This run uses the ASAP7 PDK with modified .lib files. The gates' delay, capacitance and power values were changed, so the results differ from those of the original ASAP7. The other PDK files (.lef, .gds, wire RC) are unchanged.

## config.mk

```make
export PLATFORM = asap7
export DESIGN_NAME = tri_setup
export DESIGN_NICKNAME = d
export VERILOG_FILES = /design/src/rtl/tri_pkg.sv /design/src/rtl/tri_edge_coef.sv /design/src/rtl/tri_setup.sv
export SDC_FILE = /design/constraint.sdc
export NUM_CORES = 2
export LEC_CHECK = 0
export ABC_AREA = 1
export BUFFER_PORTS_ARGS = -buffer_cell BUFx2_ASAP7_75t_R
export CAP_MARGIN = 0
export CELL_PAD_IN_SITES_DETAIL_PLACEMENT = 0
export CELL_PAD_IN_SITES_GLOBAL_PLACEMENT = 1
export CORE_MARGIN = 0.75
export CORE_UTILIZATION = 27
export CORNER = WC
export CTS_BUF_LIST = BUFx16f_ASAP7_75t_R
export DETAILED_ROUTE_END_ITERATION = 12
export PLACE_DENSITY = 0.5
export SLEW_MARGIN = 5
export SYNTH_ARGS = -nofsm -noshare
export SYNTH_HDL_FRONTEND = slang
export SYNTH_SLANG_ARGS = --single-unit
export WC_NLDM_LIB_FILES = /design/modified/asap7sc7p5t_AO_RVT_SS_nldm_211120.lib /design/modified/asap7sc7p5t_INVBUF_RVT_SS_nldm_220122.lib /design/modified/asap7sc7p5t_OA_RVT_SS_nldm_211120.lib /design/modified/asap7sc7p5t_SIMPLE_RVT_SS_nldm_211120.lib /design/modified/asap7sc7p5t_SEQ_RVT_SS_nldm_220123.lib
```

## constraint.sdc

```tcl
# times in ps, capacitances in fF
create_clock -name CLK -period 3190 [get_ports CLK]
set_clock_uncertainty 15 [all_clocks]
set_input_delay 319 -clock CLK [delete_from_list [all_inputs] [get_ports CLK]]
set_output_delay 319 -clock CLK [all_outputs]
set_load 5 [all_outputs]
```

## src/rtl/tri_pkg.sv

```systemverilog
// rtl/tri_pkg.sv - vertex field layout, coefficient widths and FSM encoding for tri_setup
package tri_pkg;

   localparam int DW_VERTEX = 64;
   localparam int X_LSB     = 0;
   localparam int Y_LSB     = 16;
   localparam int ATTR_LSB  = 32;
   localparam int COORD_W   = 16;
   localparam int ATTR_W    = 32;

   localparam int AB_W   = 17;
   localparam int C_W    = 33;
   localparam int AREA_W = 35;

   typedef enum logic [2:0] {
      S_IDLE = 3'd0,
      S_E0   = 3'd1,
      S_E1   = 3'd2,
      S_E2   = 3'd3,
      S_AREA = 3'd4,
      S_BBOX = 3'd5,
      S_OUT  = 3'd6
   } tri_state_t;

   function automatic logic [COORD_W-1:0] min3(input logic [COORD_W-1:0] a,
                                               input logic [COORD_W-1:0] b,
                                               input logic [COORD_W-1:0] c);
      logic [COORD_W-1:0] m;
      m = (a < b) ? a : b;
      return (m < c) ? m : c;
   endfunction

   function automatic logic [COORD_W-1:0] max3(input logic [COORD_W-1:0] a,
                                               input logic [COORD_W-1:0] b,
                                               input logic [COORD_W-1:0] c);
      logic [COORD_W-1:0] m;
      m = (a > b) ? a : b;
      return (m > c) ? m : c;
   endfunction

endpackage

```

## src/rtl/tri_edge_coef.sv

```systemverilog
// rtl/tri_edge_coef.sv - combinational edge-function coefficients A/B/C for edge a->b
module tri_edge_coef
   import tri_pkg::*;
(
   input  logic [COORD_W-1:0]    xa,
   input  logic [COORD_W-1:0]    ya,
   input  logic [COORD_W-1:0]    xb,
   input  logic [COORD_W-1:0]    yb,
   output logic signed [AB_W-1:0] a,
   output logic signed [AB_W-1:0] b,
   output logic signed [C_W-1:0]  c
);

   logic [2*COORD_W-1:0] p_ab;
   logic [2*COORD_W-1:0] p_ba;

   assign p_ab = (2*COORD_W)'(xa) * (2*COORD_W)'(yb);
   assign p_ba = (2*COORD_W)'(xb) * (2*COORD_W)'(ya);

   // One extra bit on every difference keeps the signed result exact
   assign a = $signed({1'b0, ya} - {1'b0, yb});
   assign b = $signed({1'b0, xb} - {1'b0, xa});
   assign c = $signed({1'b0, p_ab} - {1'b0, p_ba});

endmodule

```

## src/rtl/tri_setup.sv

```systemverilog
// rtl/tri_setup.sv - triangle setup engine; TRI_SETUP_CULL_EN selects back-face drop instead of winding flip
module tri_setup
   import tri_pkg::*;
#(
   parameter int SCREEN_W = 640,
   parameter int SCREEN_H = 480
) (
   input  logic                    CLK,
   input  logic                    rst_n,
   input  logic                    tri_start,
   input  logic [DW_VERTEX-1:0]    tri_v0,
   input  logic [DW_VERTEX-1:0]    tri_v1,
   input  logic [DW_VERTEX-1:0]    tri_v2,
   output logic                    vt_ready,
   output logic                    busy,
   output logic                    rs_valid,
   input  logic                    rs_ready,
   output logic signed [AB_W-1:0]  rs_a0,
   output logic signed [AB_W-1:0]  rs_a1,
   output logic signed [AB_W-1:0]  rs_a2,
   output logic signed [AB_W-1:0]  rs_b0,
   output logic signed [AB_W-1:0]  rs_b1,
   output logic signed [AB_W-1:0]  rs_b2,
   output logic signed [C_W-1:0]   rs_c0,
   output logic signed [C_W-1:0]   rs_c1,
   output logic signed [C_W-1:0]   rs_c2,
   output logic signed [AREA_W-1:0] rs_area2,
   output logic [COORD_W-1:0]      rs_xmin,
   output logic [COORD_W-1:0]      rs_xmax,
   output logic [COORD_W-1:0]      rs_ymin,
   output logic [COORD_W-1:0]      rs_ymax,
   output logic [ATTR_W-1:0]       rs_attr0,
   output logic [ATTR_W-1:0]       rs_attr1,
   output logic [ATTR_W-1:0]       rs_attr2,
   output logic [15:0]             drop_cnt
);

   localparam logic [COORD_W-1:0] X_LAST = COORD_W'(SCREEN_W - 1);
   localparam logic [COORD_W-1:0] Y_LAST = COORD_W'(SCREEN_H - 1);

   tri_state_t state, state_nxt;

   logic [DW_VERTEX-1:0]    v_q [3];
   logic [DW_VERTEX-1:0]    va, vb;
   logic signed [AB_W-1:0]  e_a, e_b;
   logic signed [C_W-1:0]   e_c;
   logic signed [AB_W-1:0]  a_q [3];
   logic signed [AB_W-1:0]  b_q [3];
   logic signed [C_W-1:0]   c_q [3];
   logic signed [AREA_W-1:0] area_sum, area_q;
   logic [COORD_W-1:0]      xmin_c, xmax_c, ymin_c, ymax_c;
   logic [COORD_W-1:0]      xmin_q, xmax_q, ymin_q, ymax_q;
   logic                    area_zero, area_neg, area_flip, cull_drop, offscreen;
   logic                    drop_now, done_now, vt_q;
   logic [15:0]             drop_q;

   always_comb begin
      va = v_q[0];
      vb = v_q[1];
      case (state)
         S_E1: begin va = v_q[1]; vb = v_q[2]; end
         S_E2: begin va = v_q[2]; vb = v_q[0]; end
         default: ;
      endcase
   end

   tri_edge_coef u_edge (
      .xa (va[X_LSB +: COORD_W]),
      .ya (va[Y_LSB +: COORD_W]),
      .xb (vb[X_LSB +: COORD_W]),
      .yb (vb[Y_LSB +: COORD_W]),
      .a  (e_a),
      .b  (e_b),
      .c  (e_c)
   );

   assign area_sum  = {{2{c_q[0][C_W-1]}}, c_q[0]}
                    + {{2{c_q[1][C_W-1]}}, c_q[1]}
                    + {{2{c_q[2][C_W-1]}}, c_q[2]};
   assign area_zero = (area_sum == '0);
   assign area_neg  = area_sum[AREA_W-1];

`ifdef TRI_SETUP_CULL_EN
   assign area_flip = 1'b0;
   assign cull_drop = area_neg;
`else
   assign area_flip = area_neg;
   assign cull_drop = 1'b0;
`endif

   assign xmin_c = min3(v_q[0][X_LSB +: COORD_W], v_q[1][X_LSB +: COORD_W], v_q[2][X_LSB +: COORD_W]);
   assign xmax_c = max3(v_q[0][X_LSB +: COORD_W], v_q[1][X_LSB +: COORD_W], v_q[2][X_LSB +: COORD_W]);
   assign ymin_c = min3(v_q[0][Y_LSB +: COORD_W], v_q[1][Y_LSB +: COORD_W], v_q[2][Y_LSB +: COORD_W]);
   assign ymax_c = max3(v_q[0][Y_LSB +: COORD_W], v_q[1][Y_LSB +: COORD_W], v_q[2][Y_LSB +: COORD_W]);
   assign offscreen = (xmin_c > X_LAST) || (ymin_c > Y_LAST);

   always_comb begin
      state_nxt = state;
      drop_now  = 1'b0;
      done_now  = 1'b0;
      case (state)
         S_IDLE: if (tri_start) state_nxt = S_E0;
         S_E0:   state_nxt = S_E1;
         S_E1:   state_nxt = S_E2;
         S_E2:   state_nxt = S_AREA;
         S_AREA: begin
            if (area_zero || cull_drop) begin
               drop_now  = 1'b1;
               state_nxt = S_IDLE;
            end else begin
               state_nxt = S_BBOX;
            end
         end
         S_BBOX: begin
            if (offscreen) begin
               drop_now  = 1'b1;
               state_nxt = S_IDLE;
            end else begin
               state_nxt = S_OUT;
            end
         end
         S_OUT: begin
            if (rs_ready) begin
               done_now  = 1'b1;
               state_nxt = S_IDLE;
            end
         end
         default: state_nxt = S_IDLE;
      endcase
   end

   always_ff @(posedge CLK or negedge rst_n) begin
      if (!rst_n) begin
         state  <= S_IDLE;
         vt_q   <= 1'b0;
         drop_q <= '0;
      end else begin
         state <= state_nxt;
         vt_q  <= drop_now || done_now;
         if (drop_now && drop_q != 16'hFFFF) drop_q <= drop_q + 16'd1;
      end
   end

   always_ff @(posedge CLK or negedge rst_n) begin
      if (!rst_n) begin
         for (int i = 0; i < 3; i++) begin
            v_q[i] <= '0;
            a_q[i] <= '0;
            b_q[i] <= '0;
            c_q[i] <= '0;
         end
         area_q <= '0;
         xmin_q <= '0;
         xmax_q <= '0;
         ymin_q <= '0;
         ymax_q <= '0;
      end else begin
         if (state == S_IDLE && tri_start) begin
            v_q[0] <= tri_v0;
            v_q[1] <= tri_v1;
            v_q[2] <= tri_v2;
         end
         case (state)
            S_E0: begin a_q[0] <= e_a; b_q[0] <= e_b; c_q[0] <= e_c; end
            S_E1: begin a_q[1] <= e_a; b_q[1] <= e_b; c_q[1] <= e_c; end
            S_E2: begin a_q[2] <= e_a; b_q[2] <= e_b; c_q[2] <= e_c; end
            S_AREA: begin
               // Flipping the winding keeps every emitted triangle's area positive
               area_q <= area_flip ? -area_sum : area_sum;
               if (area_flip) begin
                  for (int i = 0; i < 3; i++) begin
                     a_q[i] <= -a_q[i];
                     b_q[i] <= -b_q[i];
                     c_q[i] <= -c_q[i];
                  end
               end
            end
            S_BBOX: begin
               xmin_q <= xmin_c;
               ymin_q <= ymin_c;
               xmax_q <= (xmax_c > X_LAST) ? X_LAST : xmax_c;
               ymax_q <= (ymax_c > Y_LAST) ? Y_LAST : ymax_c;
            end
            default: ;
         endcase
      end
   end

   assign vt_ready = vt_q;
   assign busy     = (state != S_IDLE) || vt_q;
   assign rs_valid = (state == S_OUT);
   assign drop_cnt = drop_q;

   assign rs_a0 = a_q[0];
   assign rs_a1 = a_q[1];
   assign rs_a2 = a_q[2];
   assign rs_b0 = b_q[0];
   assign rs_b1 = b_q[1];
   assign rs_b2 = b_q[2];
   assign rs_c0 = c_q[0];
   assign rs_c1 = c_q[1];
   assign rs_c2 = c_q[2];
   assign rs_area2 = area_q;
   assign rs_xmin  = xmin_q;
   assign rs_xmax  = xmax_q;
   assign rs_ymin  = ymin_q;
   assign rs_ymax  = ymax_q;
   assign rs_attr0 = v_q[0][ATTR_LSB +: ATTR_W];
   assign rs_attr1 = v_q[1][ATTR_LSB +: ATTR_W];
   assign rs_attr2 = v_q[2][ATTR_LSB +: ATTR_W];

endmodule

```

## asap7_excerpts/config.mk

```make
# Some lines of asap7/config.mk
# A value set with ?= is a default, which the design's own settings replace.
export DONT_USE_CELLS          = *x1p*_ASAP7* *xp*_ASAP7*
export DONT_USE_CELLS          += SDF* ICG*
export MIN_ROUTING_LAYER       ?= M2
export MIN_CLK_ROUTING_LAYER   ?= M4
export MAX_ROUTING_LAYER       ?= M7
```

## asap7_excerpts/tech.lef

```lef
# Some lines of asap7/lef/asap7_tech_1x_201209.lef
LAYER M1
  TYPE ROUTING ;
  DIRECTION VERTICAL ;
  PITCH 0.036 ;
  WIDTH 0.018 ;
END M1
LAYER M2
  TYPE ROUTING ;
  DIRECTION HORIZONTAL ;
  WIDTH 0.018 ;
  PITCH 0.045 0.036 ;
END M2
LAYER M3
  TYPE ROUTING ;
  DIRECTION VERTICAL ;
  PITCH 0.036 ;
  WIDTH 0.018 ;
END M3
LAYER M4
  TYPE ROUTING ;
  DIRECTION HORIZONTAL ;
  PITCH 0.048 ;
  WIDTH 0.024 ;
END M4
LAYER M5
  TYPE ROUTING ;
  DIRECTION VERTICAL ;
  PITCH 0.048 ;
  WIDTH 0.024 ;
END M5
LAYER M6
  TYPE ROUTING ;
  DIRECTION HORIZONTAL ;
  PITCH 0.064 ;
  WIDTH 0.032 ;
END M6
LAYER M7
  TYPE ROUTING ;
  DIRECTION VERTICAL ;
  PITCH 0.064 ;
  WIDTH 0.032 ;
  TYPE ROUTING ;
  DIRECTION VERTICAL ;
END M7
# Some lines of asap7/lef/asap7sc7p5t_28_R_1x_220121a.lef
SITE asap7sc7p5t
  CLASS CORE ;
  SIZE 0.054 BY 0.270 ;
END asap7sc7p5t
```

## asap7_excerpts/setRC.tcl

```tcl
# Some lines of asap7/setRC.tcl
# kohm/um and fF/um, for estimates until the routed wires are extracted.
set_layer_rc -layer M2 -resistance 4.62311E-02 -capacitance 1.84542E-01
set_layer_rc -layer M3 -resistance 3.63251E-02 -capacitance 1.53955E-01
set_layer_rc -layer M4 -resistance 2.03083E-02 -capacitance 1.89434E-01
set_layer_rc -layer M5 -resistance 1.93005E-02 -capacitance 1.71593E-01
set_layer_rc -layer M6 -resistance 1.18619E-02 -capacitance 1.76146E-01
set_layer_rc -layer M7 -resistance 1.25311E-02 -capacitance 1.47030E-01
set_wire_rc -signal -resistance 3.23151E-02 -capacitance 1.73323E-01
set_wire_rc -clock -resistance 5.13971E-02 -capacitance 1.44549E-01
```

## asap7_excerpts/modified/cells.lib

```liberty
/* Modified .lib (not the original ASAP7 values) */
/* Excerpt of the modified library that the flow read. Cells: for some kinds of gate, the type with
   the most total area after synthesis. Some cells of the worst setup path after layout are
   included. Delay tables are given for some arcs of that path, cut to the rows and columns near its
   slews and loads. Where several tables fit an arc's edges, the slowest sets its delay; tables that
   set no delay on this path are left out. Further tables are examples, with their first few index
   points only. Units and nominal conditions, the same in each file, are given once. Other cells,
   attributes and tables are omitted. */
/* /design/modified/asap7sc7p5t_AO_RVT_SS_nldm_211120.lib (modified) */
library (asap7sc7p5t_AO_RVT_SS_nldm_211120) {
  delay_model : table_lookup;
  capacitive_load_unit (1,ff);
  leakage_power_unit : "1pW";
  time_unit : "1ps";
  voltage_unit : "1V";
  nom_voltage : 0.63;
  lu_table_template (delay_template_7x7_x1) {
    variable_1 : input_net_transition;
    variable_2 : total_output_net_capacitance;
  }
  cell (AO21x1_ASAP7_75t_R) {
    area : 0.08748;
    leakage_power () {
      value : 2776.29;
    }
    pin (Y) {
      direction : output;
      function : "(A1 * A2) + (B)";
      timing () {
        related_pin : "A1";
        timing_sense : positive_unate;
        timing_type : combinational;
        cell_fall (delay_template_7x7_x1) {
          index_1 ("20, 40, 80");
          index_2 ("1.44, 2.88");
          values ( \
            "42.8083, 51.6223", \
            "49.4868, 58.3103", \
            "59.5622, 68.6124" \
          );
        }
      }
    }
    pin (A1) {
      direction : input;
      capacitance : 0.550521;
      rise_capacitance : 0.550521;
      fall_capacitance : 0.542554;
    }
    pin (A2) {
      direction : input;
      capacitance : 0.56523;
      rise_capacitance : 0.564975;
      fall_capacitance : 0.56523;
    }
    pin (B) {
      direction : input;
      capacitance : 0.566181;
      rise_capacitance : 0.562115;
      fall_capacitance : 0.566181;
    }
  }
}
/* /design/modified/asap7sc7p5t_INVBUF_RVT_SS_nldm_220122.lib (modified) */
library (asap7sc7p5t_INVBUF_RVT_SS_nldm_211120) {
  lu_table_template (delay_template_7x7_x1) {
    variable_1 : input_net_transition;
    variable_2 : total_output_net_capacitance;
  }
  cell (BUFx2_ASAP7_75t_R) {
    area : 0.0729;
    leakage_power () {
      value : 1716.17;
    }
    pin (Y) {
      direction : output;
      function : "A";
    }
    pin (A) {
      direction : input;
      capacitance : 0.501435;
      rise_capacitance : 0.501435;
      fall_capacitance : 0.501311;
    }
  }
  cell (BUFx3_ASAP7_75t_R) {
    area : 0.08748;
    pin (Y) {
      direction : output;
      function : "A";
      timing () {
        related_pin : "A";
        timing_sense : positive_unate;
        timing_type : combinational;
        cell_fall (delay_template_7x7_x1) {
          index_1 ("40, 80");
          index_2 ("23.04, 46.08");
          values ( \
            "83.8825, 125.708", \
            "96.7615, 138.195" \
          );
        }
      }
    }
    pin (A) {
      direction : input;
      capacitance : 0.58183;
      rise_capacitance : 0.581779;
      fall_capacitance : 0.58183;
    }
  }
  cell (INVx1_ASAP7_75t_R) {
    area : 0.04374;
    leakage_power () {
      value : 650.585;
    }
    pin (Y) {
      direction : output;
      function : "!A";
      timing () {
        related_pin : "A";
        timing_sense : negative_unate;
        timing_type : combinational;
        cell_rise (delay_template_7x7_x1) {
          index_1 ("80, 160, 320");
          index_2 ("1.44, 2.88, 5.76, 11.52");
          values ( \
            "47.162, 65.4004, 92.4054, 140.593", \
            "62.6979, 88.1821, 126.049, 180.577", \
            "82.7965, 117.385, 170.719, 246.776" \
          );
        }
      }
    }
    pin (A) {
      direction : input;
      capacitance : 0.416712;
      rise_capacitance : 0.416712;
      fall_capacitance : 0.416241;
    }
  }
}
/* /design/modified/asap7sc7p5t_OA_RVT_SS_nldm_211120.lib (modified) */
library (asap7sc7p5t_OA_RVT_SS_nldm_211120) {
  lu_table_template (delay_template_7x7_x1) {
    variable_1 : input_net_transition;
    variable_2 : total_output_net_capacitance;
  }
  cell (OA21x2_ASAP7_75t_R) {
    area : 0.10206;
    pin (Y) {
      direction : output;
      function : "(A1 * B) + (A2 * B)";
      timing () {
        related_pin : "A1";
        timing_sense : positive_unate;
        timing_type : combinational;
        cell_rise (delay_template_7x7_x1) {
          index_1 ("40, 80");
          index_2 ("1.44, 2.88, 5.76");
          values ( \
            "40.0532, 45.5849, 55.243", \
            "50.0302, 55.6693, 65.4812" \
          );
        }
      }
    }
    pin (A1) {
      direction : input;
      capacitance : 0.425794;
      rise_capacitance : 0.421915;
      fall_capacitance : 0.425794;
    }
    pin (A2) {
      direction : input;
      capacitance : 0.450627;
      rise_capacitance : 0.450627;
      fall_capacitance : 0.44998;
    }
    pin (B) {
      direction : input;
      capacitance : 0.441235;
      rise_capacitance : 0.441235;
      fall_capacitance : 0.436204;
    }
  }
  cell (OAI21x1_ASAP7_75t_R) {
    area : 0.11664;
    leakage_power () {
      value : 2653.8;
    }
    pin (Y) {
      direction : output;
      function : "(!A1 * !A2) + (!B)";
    }
    pin (A1) {
      direction : input;
      capacitance : 0.853439;
      rise_capacitance : 0.853439;
      fall_capacitance : 0.845338;
    }
    pin (A2) {
      direction : input;
      capacitance : 0.725725;
      rise_capacitance : 0.725725;
      fall_capacitance : 0.724174;
    }
    pin (B) {
      direction : input;
      capacitance : 0.969075;
      rise_capacitance : 0.968311;
      fall_capacitance : 0.969075;
    }
  }
}
/* /design/modified/asap7sc7p5t_SIMPLE_RVT_SS_nldm_211120.lib (modified) */
library (asap7sc7p5t_SIMPLE_RVT_SS_nldm_211120) {
  lu_table_template (delay_template_7x7_x1) {
    variable_1 : input_net_transition;
    variable_2 : total_output_net_capacitance;
  }
  power_lut_template (power_template_7x7_x1) {
    variable_1 : input_transition_time;
    variable_2 : total_output_net_capacitance;
  }
  cell (AND3x1_ASAP7_75t_R) {
    area : 0.08748;
    leakage_power () {
      value : 2502.95;
    }
    pin (Y) {
      direction : output;
      function : "(A * B * C)";
      timing () {
        related_pin : "A";
        timing_sense : positive_unate;
        timing_type : combinational;
        cell_rise (delay_template_7x7_x1) {
          index_1 ("5, 10, 20");
          index_2 ("0.72, 1.44");
          values ( \
            "37.5411, 44.3703", \
            "38.9581, 45.7472", \
            "42.2064, 49.0153" \
          );
        }
      }
    }
    pin (A) {
      direction : input;
      capacitance : 0.488315;
      rise_capacitance : 0.486871;
      fall_capacitance : 0.488315;
    }
    pin (B) {
      direction : input;
      capacitance : 0.454908;
      rise_capacitance : 0.454908;
      fall_capacitance : 0.446766;
    }
    pin (C) {
      direction : input;
      capacitance : 0.454205;
      rise_capacitance : 0.454205;
      fall_capacitance : 0.444489;
    }
  }
  cell (FAx1_ASAP7_75t_R) {
    area : 0.20412;
    leakage_power () {
      value : 3017.77;
    }
    pin (CON) {
      direction : output;
      function : "(!A * !B) + (!A * !CI) + (!B * !CI)";
      timing () {
        related_pin : "B";
        timing_sense : negative_unate;
        timing_type : combinational;
        when : "(!A * CI)";
        cell_rise (delay_template_7x7_x1) {
          index_1 ("40, 80");
          index_2 ("0.72, 1.44");
          values ( \
            "54.0621, 66.5933", \
            "68.7483, 83.0891" \
          );
        }
      }
      internal_power () {
        related_pin : "CI";
        when : "(!A * B)";
        rise_power (power_template_7x7_x1) {
          index_1 ("5, 10, 20");
          index_2 ("0.72, 1.44, 2.88");
          values ( \
            "0.121383, 0.121815, 0.122384", \
            "0.120643, 0.12139, 0.122101", \
            "0.118763, 0.119694, 0.120826" \
          );
        }
      }
    }
    pin (SN) {
      direction : output;
      function : "(A * B * !CI) + (A * !B * CI) + (!A * B * CI) + (!A * !B * !CI)";
    }
    pin (A) {
      direction : input;
      capacitance : 1.26106;
      rise_capacitance : 1.26106;
      fall_capacitance : 1.25859;
    }
    pin (B) {
      direction : input;
      capacitance : 1.37983;
      rise_capacitance : 1.37906;
      fall_capacitance : 1.37983;
    }
    pin (CI) {
      direction : input;
      capacitance : 1.04707;
      rise_capacitance : 1.04363;
      fall_capacitance : 1.04707;
    }
  }
  cell (NAND2x1_ASAP7_75t_R) {
    area : 0.08748;
    leakage_power () {
      value : 1336.07;
    }
    pin (Y) {
      direction : output;
      function : "(!A) + (!B)";
      timing () {
        related_pin : "B";
        timing_sense : negative_unate;
        timing_type : combinational;
        cell_rise (delay_template_7x7_x1) {
          index_1 ("40, 80");
          index_2 ("0.72, 1.44");
          values ( \
            "32.1166, 40.8489", \
            "42.7746, 54.644" \
          );
        }
      }
    }
    pin (A) {
      direction : input;
      capacitance : 0.943397;
      rise_capacitance : 0.943397;
      fall_capacitance : 0.910268;
    }
    pin (B) {
      direction : input;
      capacitance : 0.942933;
      rise_capacitance : 0.942839;
      fall_capacitance : 0.942933;
    }
  }
  cell (NOR2x1_ASAP7_75t_R) {
    area : 0.08748;
    leakage_power () {
      value : 1852.97;
    }
    pin (Y) {
      direction : output;
      function : "(!A * !B)";
      timing () {
        related_pin : "B";
        timing_sense : negative_unate;
        timing_type : combinational;
        cell_fall (delay_template_7x7_x1) {
          index_1 ("40, 80, 160");
          index_2 ("1.44, 2.88, 5.76");
          values ( \
            "28.1239, 36.9834, 52.37", \
            "38.3906, 50.5485, 69.1065", \
            "52.7915, 69.9244, 95.5532" \
          );
        }
      }
      internal_power () {
        related_pin : "B";
        rise_power (power_template_7x7_x1) {
          index_1 ("5, 10, 20");
          index_2 ("0.72, 1.44");
          values ( \
            "0.173691, 0.176219", \
            "0.169034, 0.172066", \
            "0.165277, 0.167744" \
          );
        }
      }
    }
    pin (A) {
      direction : input;
      capacitance : 0.770968;
      rise_capacitance : 0.748735;
      fall_capacitance : 0.770968;
    }
    pin (B) {
      direction : input;
      capacitance : 0.783636;
      rise_capacitance : 0.783636;
      fall_capacitance : 0.782223;
    }
  }
  cell (OR3x1_ASAP7_75t_R) {
    area : 0.08748;
    leakage_power () {
      value : 1225.77;
    }
    pin (Y) {
      direction : output;
      function : "(A) + (B) + (C)";
      timing () {
        related_pin : "A";
        timing_sense : positive_unate;
        timing_type : combinational;
        cell_rise (delay_template_7x7_x1) {
          index_1 ("5, 10");
          index_2 ("0.72, 1.44, 2.88");
          values ( \
            "19.8283, 24.8515, 34.4771", \
            "21.6259, 26.6738, 36.3447" \
          );
        }
      }
    }
    pin (A) {
      direction : input;
      capacitance : 0.532704;
      rise_capacitance : 0.532704;
      fall_capacitance : 0.531986;
    }
    pin (B) {
      direction : input;
      capacitance : 0.495576;
      rise_capacitance : 0.48918;
      fall_capacitance : 0.495576;
    }
    pin (C) {
      direction : input;
      capacitance : 0.496081;
      rise_capacitance : 0.487415;
      fall_capacitance : 0.496081;
    }
  }
  cell (TIEHIx1_ASAP7_75t_R) {
    area : 0.04374;
    leakage_power () {
      value : 1.99748;
    }
    pin (H) {
      direction : output;
      function : "1";
    }
  }
  cell (XOR2x2_ASAP7_75t_R) {
    area : 0.16038;
    leakage_power () {
      value : 3620.68;
    }
    pin (Y) {
      direction : output;
      function : "(A * !B) + (!A * B)";
      timing () {
        related_pin : "A";
        timing_sense : positive_unate;
        timing_type : combinational;
        when : "!B";
        cell_rise (delay_template_7x7_x1) {
          index_1 ("5, 10, 20");
          index_2 ("1.44, 2.88, 5.76");
          values ( \
            "35.6363, 42.2231, 53.5721", \
            "37.2076, 43.7803, 55.1213", \
            "39.9145, 46.487, 57.8097" \
          );
        }
      }
    }
    pin (A) {
      direction : input;
      capacitance : 0.787947;
      rise_capacitance : 0.728662;
      fall_capacitance : 0.787947;
    }
    pin (B) {
      direction : input;
      capacitance : 0.838075;
      rise_capacitance : 0.838075;
      fall_capacitance : 0.830631;
    }
  }
}
/* /design/modified/asap7sc7p5t_SEQ_RVT_SS_nldm_220123.lib (modified) */
library (asap7sc7p5t_SEQ_RVT_SS_nldm_220123) {
  lu_table_template (delay_template_7x7) {
    variable_1 : input_net_transition;
    variable_2 : total_output_net_capacitance;
  }
  power_lut_template (passive_power_template_7x1) {
    variable_1 : input_transition_time;
  }
  cell (DFFASRHQNx1_ASAP7_75t_R) {
    area : 0.37908;
    leakage_power () {
      value : 3884.26;
    }
    pin (QN) {
      direction : output;
      function : "IQN";
      timing () {
        related_pin : "CLK";
        timing_sense : non_unate;
        timing_type : rising_edge;
        cell_fall (delay_template_7x7) {
          index_1 ("10, 20, 40");
          index_2 ("2.88, 5.76, 11.52");
          values ( \
            "181.89, 217.212, 273.459", \
            "188.225, 223.562, 279.775", \
            "200.117, 235.43, 291.703" \
          );
        }
      }
    }
    pin (CLK) {
      direction : input;
      capacitance : 0.360205;
      rise_capacitance : 0.360205;
      fall_capacitance : 0.359719;
      internal_power () {
        when : "(!D * !RESETN * !SETN * !QN)";
        rise_power (passive_power_template_7x1) {
          index_1 ("5, 10, 20");
          values ( \
            "0.184673, 0.183306, 0.181139" \
          );
        }
      }
    }
    pin (D) {
      direction : input;
      capacitance : 0.438083;
      rise_capacitance : 0.438083;
      fall_capacitance : 0.433005;
    }
    pin (RESETN) {
      direction : input;
      capacitance : 0.584341;
      rise_capacitance : 0.584341;
      fall_capacitance : 0.581885;
    }
    pin (SETN) {
      direction : input;
      capacitance : 0.85192;
      rise_capacitance : 0.85192;
      fall_capacitance : 0.851497;
    }
    ff (IQN,IQNN) {
      clear : "!SETN";
      clocked_on : "CLK";
      next_state : "!D";
      preset : "!RESETN";
    }
  }
}
```

Results with the modified .lib:
# Cells and area after synthesis, for the excerpt's cell types
[synth_cell_usage]
columns = ["cell", "n", "total_area_um2"]
rows = [
  ["DFFASRHQNx1", 498, 188.782],
  ["FAx1", 487, 99.406],
  ["NOR2x1", 1100, 96.228],
  ["AO21x1", 865, 75.670],
  ["INVx1", 1488, 65.085],
  ["NAND2x1", 503, 44.002],
  ["XOR2x2", 273, 43.784],
  ["BUFx2", 373, 27.192],
  ["OAI21x1", 226, 26.361],
  ["OA21x2", 101, 10.308],
  ["AND3x1", 114, 9.973],
  ["OR3x1", 76, 6.648],
  ["BUFx3", 10, 0.875],
  ["TIEHIx1", 1, 0.044],
  ["types not in the excerpt (32)", 717, 87.276],
  ["total", 6832, 781.634],
]

# Worst setup path after layout, arc by arc
# With extracted wires. A load is pins plus wire; the timer also models wire resistance, so a delay can differ from the table's value at that load.
[layout_launch]
path_type = "register to register"
launch_clock_arrival_ps = 126.0
[layout_arcs]
columns = ["cell", "arc", "edges", "wire_delay_in_ps", "in_slew_ps", "load_cap_fF", "arc_delay_ps", "out_arrival_ps"]
rows = [
  ["DFFASRHQNx1", "CLK->QN", "rise->fall", 0.0, 19.3, 3.40, 194.0, 320.1],
  ["INVx1", "A->Y", "fall->rise", 0.1, 113.2, 2.54, 69.8, 389.9],
  ["NOR2x1", "B->Y", "rise->fall", 0.2, 86.3, 1.87, 43.2, 433.3],
  ["INVx3", "A->Y", "fall->rise", 0.2, 63.0, 14.95, 74.3, 507.9],
  ["NOR2x1", "B->Y", "rise->fall", 0.4, 112.8, 3.84, 65.5, 573.7],
  ["BUFx3", "A->Y", "fall->fall", 0.3, 71.8, 35.42, 101.4, 675.5],
  ["AO22x1", "B1->Y", "fall->fall", 31.9, 183.7, 0.68, 84.1, 791.5],
  ["AO21x1", "B->Y", "fall->fall", 0.1, 24.4, 12.24, 99.3, 890.9],
  ["INVx1", "A->Y", "fall->rise", 8.5, 158.9, 5.91, 126.6, 1026.0],
  ["BUFx2", "A->Y", "rise->rise", 0.2, 157.4, 5.91, 85.4, 1111.6],
  ["NOR2x1", "B->Y", "rise->fall", 1.0, 58.1, 1.53, 33.4, 1146.0],
  ["FAx1", "B->CON", "fall->rise", 0.1, 60.9, 0.49, 57.4, 1203.5],
  ["(+21 left out)", "-", "-", "-", "-", "-", "-", "-"],
  ["AO21x1", "A1->Y", "fall->fall", 0.5, 42.0, 2.27, 55.0, 2567.3],
  ["AO21x1", "A1->Y", "fall->fall", 0.3, 34.7, 2.85, 56.0, 2623.6],
  ["NAND2x1", "B->Y", "fall->rise", 0.7, 41.0, 0.54, 30.2, 2654.5],
  ["INVx1", "A->Y", "rise->fall", 0.0, 40.3, 1.66, 32.5, 2687.1],
  ["OAI21x1", "A2->Y", "fall->rise", 0.1, 34.7, 0.52, 19.7, 2706.9],
  ["INVx1", "A->Y", "rise->fall", 0.0, 25.0, 3.27, 36.6, 2743.6],
  ["AO21x1", "A1->Y", "fall->fall", 0.3, 50.4, 1.71, 53.7, 2797.6],
  ["AOI21x1", "A2->Y", "fall->rise", 0.2, 28.7, 0.52, 21.2, 2819.0],
  ["OA21x2", "B->Y", "rise->rise", 0.0, 46.9, 0.73, 37.2, 2856.3],
  ["INVx1", "A->Y", "rise->fall", 0.1, 15.3, 3.37, 32.3, 2888.7],
  ["OAI21x1", "B->Y", "fall->rise", 0.4, 50.4, 0.55, 16.9, 2905.9],
  ["OA21x2", "A1->Y", "rise->rise", 0.0, 45.7, 0.50, 37.9, 2943.8],
]
[layout_path_end]
arrival_time_ps = 2943.9
required_ps = 3252.1
setup_slack_ps = 308.2

Results with the modified .lib:
==> run summary <==
post-synthesis xor/xnor area fraction - 7.22%
Primary FF master, synth - DFFASRHQNx1
post-synthesis sequential area ratio - 24.2%
CTS tree - done
Mapped Cells - 6832
initial DRC count - 1301
die width - 55.3 um
Detail Route Antenna Nets - 0
leading area contributor after synthesis - DFFASRHQNx1
worst hold stages - 1
main combinational cell family by area after synthesis - simple AND/OR/NAND/NOR gates
core area - 0.00289 sq mm
Synth warnings - 1
hold crit path type - register to register
Max Cap Violations - 0
grt ovf - 0
die area - 0.00306 sq mm
Unique masters post-synth - 46
htree depth - 2
total iterations of the first detailed-routing run - 4
cell class contributing the biggest share of worst-path delay - adder cells
crit path from - state[2]
clock-pin slew on the worst setup and hold paths - 22 ps
RSZ-0062 raised after global routing - false
slew at the pin with the worst max-slew slack - 316 ps
Via Count - 59000
Worst path most repeated cell - INVx1
Req. time, crit path - 3252 ps
Critical Path End Type - register
Crit path arrival time - 2944 ps
Async S/R FF share, synth - 100%
Post-DP HPWL - 21.1 mm
WL final - 25.5 mm
Pins Over Slew Limit - 0
nets - 8406
ratio of cells with drive above 1 in the final layout - 20.1%
largest cells by area after synthesis - DFFASRHQNx1 (24%), FAx1 (13%), NOR2x1 (12%)
I/O pin count - 611
WL per Instance - 3.05 um
Worst-Skew Late Latency - 131 ps
Fin. Hold Viols - 0
GR Util M4 - 2.92%
syn_area_per_cell - 0.114 sq um
final setup violating endpoints - 0
outcome - finished clean
largest net degree at the start of global routing - 88
WP depth - 42
Routed M3 length - 12.3 mm
adder-cell share of the synthesized area - 13.0%
routed wl M4 - 2.12 mm
worst hold start - rs_ymin[1]
Post-Place Worst Slack - 324 ps
DRC violation count after routing - 0
delay of the slowest cell on the worst path - 194 ps
Antenna diodes - 0
post-CTS sizing - 0
Worst Reg-to-Reg Cells - 42
first-pass GRT wire length - 36.0 mm
Rel. slew slack - 1.17%
FF+latch count, synth - 498
DRT M2 WL - 10.6 mm
Top Usage Layer GRT - M2
Final WS setup - 308 ps
crit path launch type - register
synthesis-to-finish area growth - 10.3%
worst reg2reg startpoint - state[2]
Clock Tree Root - BUFx16f
Simple-Gate Fraction of Synth Area - 23.8%
via-per-instance ratio - 7.07
Crit Path Category - register to register
die height - 55.3 um
hold_buf cts - 0
complex-gate fraction of the synthesized area - 19.1%
Num CTS Buffers - 35
M2 Use GR - 23.6%
Netlist Area Pre-Place - 782 sq um
standard-cell rows - 199
M3 usage - 19.8%
GP Congestion - 0.590
Fmax achieved - 347 MHz
commonest cells in the synthesized netlist - INVx1 (1488), NOR2x1 (1100), AO21x1 (865)
PortBufs - 596
top-area cell type share of the netlist area - 24.2%
CP max stage cell - DFFASRHQNx1
clk sinks - 498
CP max FO - 61
WP buf/inv - 12
Max clock buf depth - 3
post-layout min period - 2882 ps
vias in the first global route - 53100
postcts setup bufs - 0
overall routing resource usage - 9.77%
setup TNS - 0 ps
count leader, synth - INVx1
Initial Util - 27.0%
Period Utilization, post-route - 90.3%
==> flip-flops by register name, indices dropped and copies added, names as in the netlist <==
register,flops
rs_attr0,32
rs_a0,17
rs_ymin,16
rs_ymax,9
rs_c1,33
state,3
drop_cnt,16
rs_c0,33
rs_b1,17
rs_b0,17
rs_xmax,10
rs_a2,17
rs_a1,17
vt_ready,1
rs_attr1,32
rs_c2,33
rs_xmin,16
rs_area2,34
rs_attr2,32
rs_b2,17
v_q,96
==> metal layers <==
layer	up-vias	share of wire [%]
M1	20800	-
M2	35000	42
M3	2830	48
M4	346	8.3
M5	4	1.9
M6	2	0
M7	-	0.012
==> area by class of cell <==
cell class	count	area, sq um
Sequential cell	498	189
Multi-Input combinational cell	4363	493
Clock buffer	38	12.2
Clock inverter	24	2.80
Inverter	1577	70.6
Tie cell	512	22.4
Tap cell	599	17.5
Timing Repair Buffer	736	55.1
Fill cell	14500	2030
==> worst register-to-register path, delay by kind of cell, from the launching register on <==
family	cells	stage delay, ps
buf+inv	12	720
fa+ha+maj	8	770
compound gates	14	740
flops	1	194
simple gates	6	241
xor+xnor	2	152
==> logic make-up after synthesis <==
family | after synthesis
buffers and inverters | 1969
adders and majority gates | 503
AOI/OAI and AO/OA | 1483
xor gates and xnor gates | 352
and+or+nand+nor | 2025
DFF | 498
other | 2
==> stage by stage <==
stage	cells	hold slack, ps	utilization [%]	cell area [sq um]
after floorplan	7342	105	-	804
after global placement	8284	110	29.3	847
after detailed placement	8285	112	29.3	848
after CTS	8347	112	29.8	863
after global routing	8347	116	29.8	863
final	8347	110	29.8	863
==> layout by cell type, fill, tap and decap left out, types with 12 or more instances in the layout <==
| master | n |
|---|---|
| AND2x2 | 104 |
| AND3x1 | 114 |
| AO21x1 | 858 |
| AO22x1 | 74 |
| AO32x1 | 14 |
| AOI21x1 | 129 |
| BUFx16f | 38 |
| BUFx2 | 696 |
| BUFx3 | 16 |
| BUFx5 | 21 |
| DFFASRHQNx1 | 498 |
| FAx1 | 487 |
| INVx1 | 1486 |
| INVx2 | 89 |
| INVx3 | 13 |
| MAJx2 | 16 |
| NAND2x1 | 503 |
| NAND3x1 | 12 |
| NOR2x1 | 1100 |
| NOR2x2 | 14 |
| NOR3x1 | 34 |
| OA211x2 | 21 |
| OA21x2 | 101 |
| OAI21x1 | 226 |
| OAI22x1 | 30 |
| OR2x2 | 16 |
| OR3x1 | 76 |
| TIEHIx1 | 498 |
| TIELOx1 | 14 |
| XNOR2x2 | 78 |
| XOR2x2 | 273 |
==> final timing paths <==
check / endpoint / slack, ps
max: rs_c2[30] / 308
min: rs_ymin[1] / 110
max reg2reg: rs_c2[30] / 308
min reg2reg: rs_ymin[1] / 110
max in group asynchronous: rs_b0[6] / 2657
min in group asynchronous: rs_area2[15] / 147
Power is left out: the tool's default activity adds up to more than one toggle a clock period on the data nets, which glitch-free logic cannot reach.
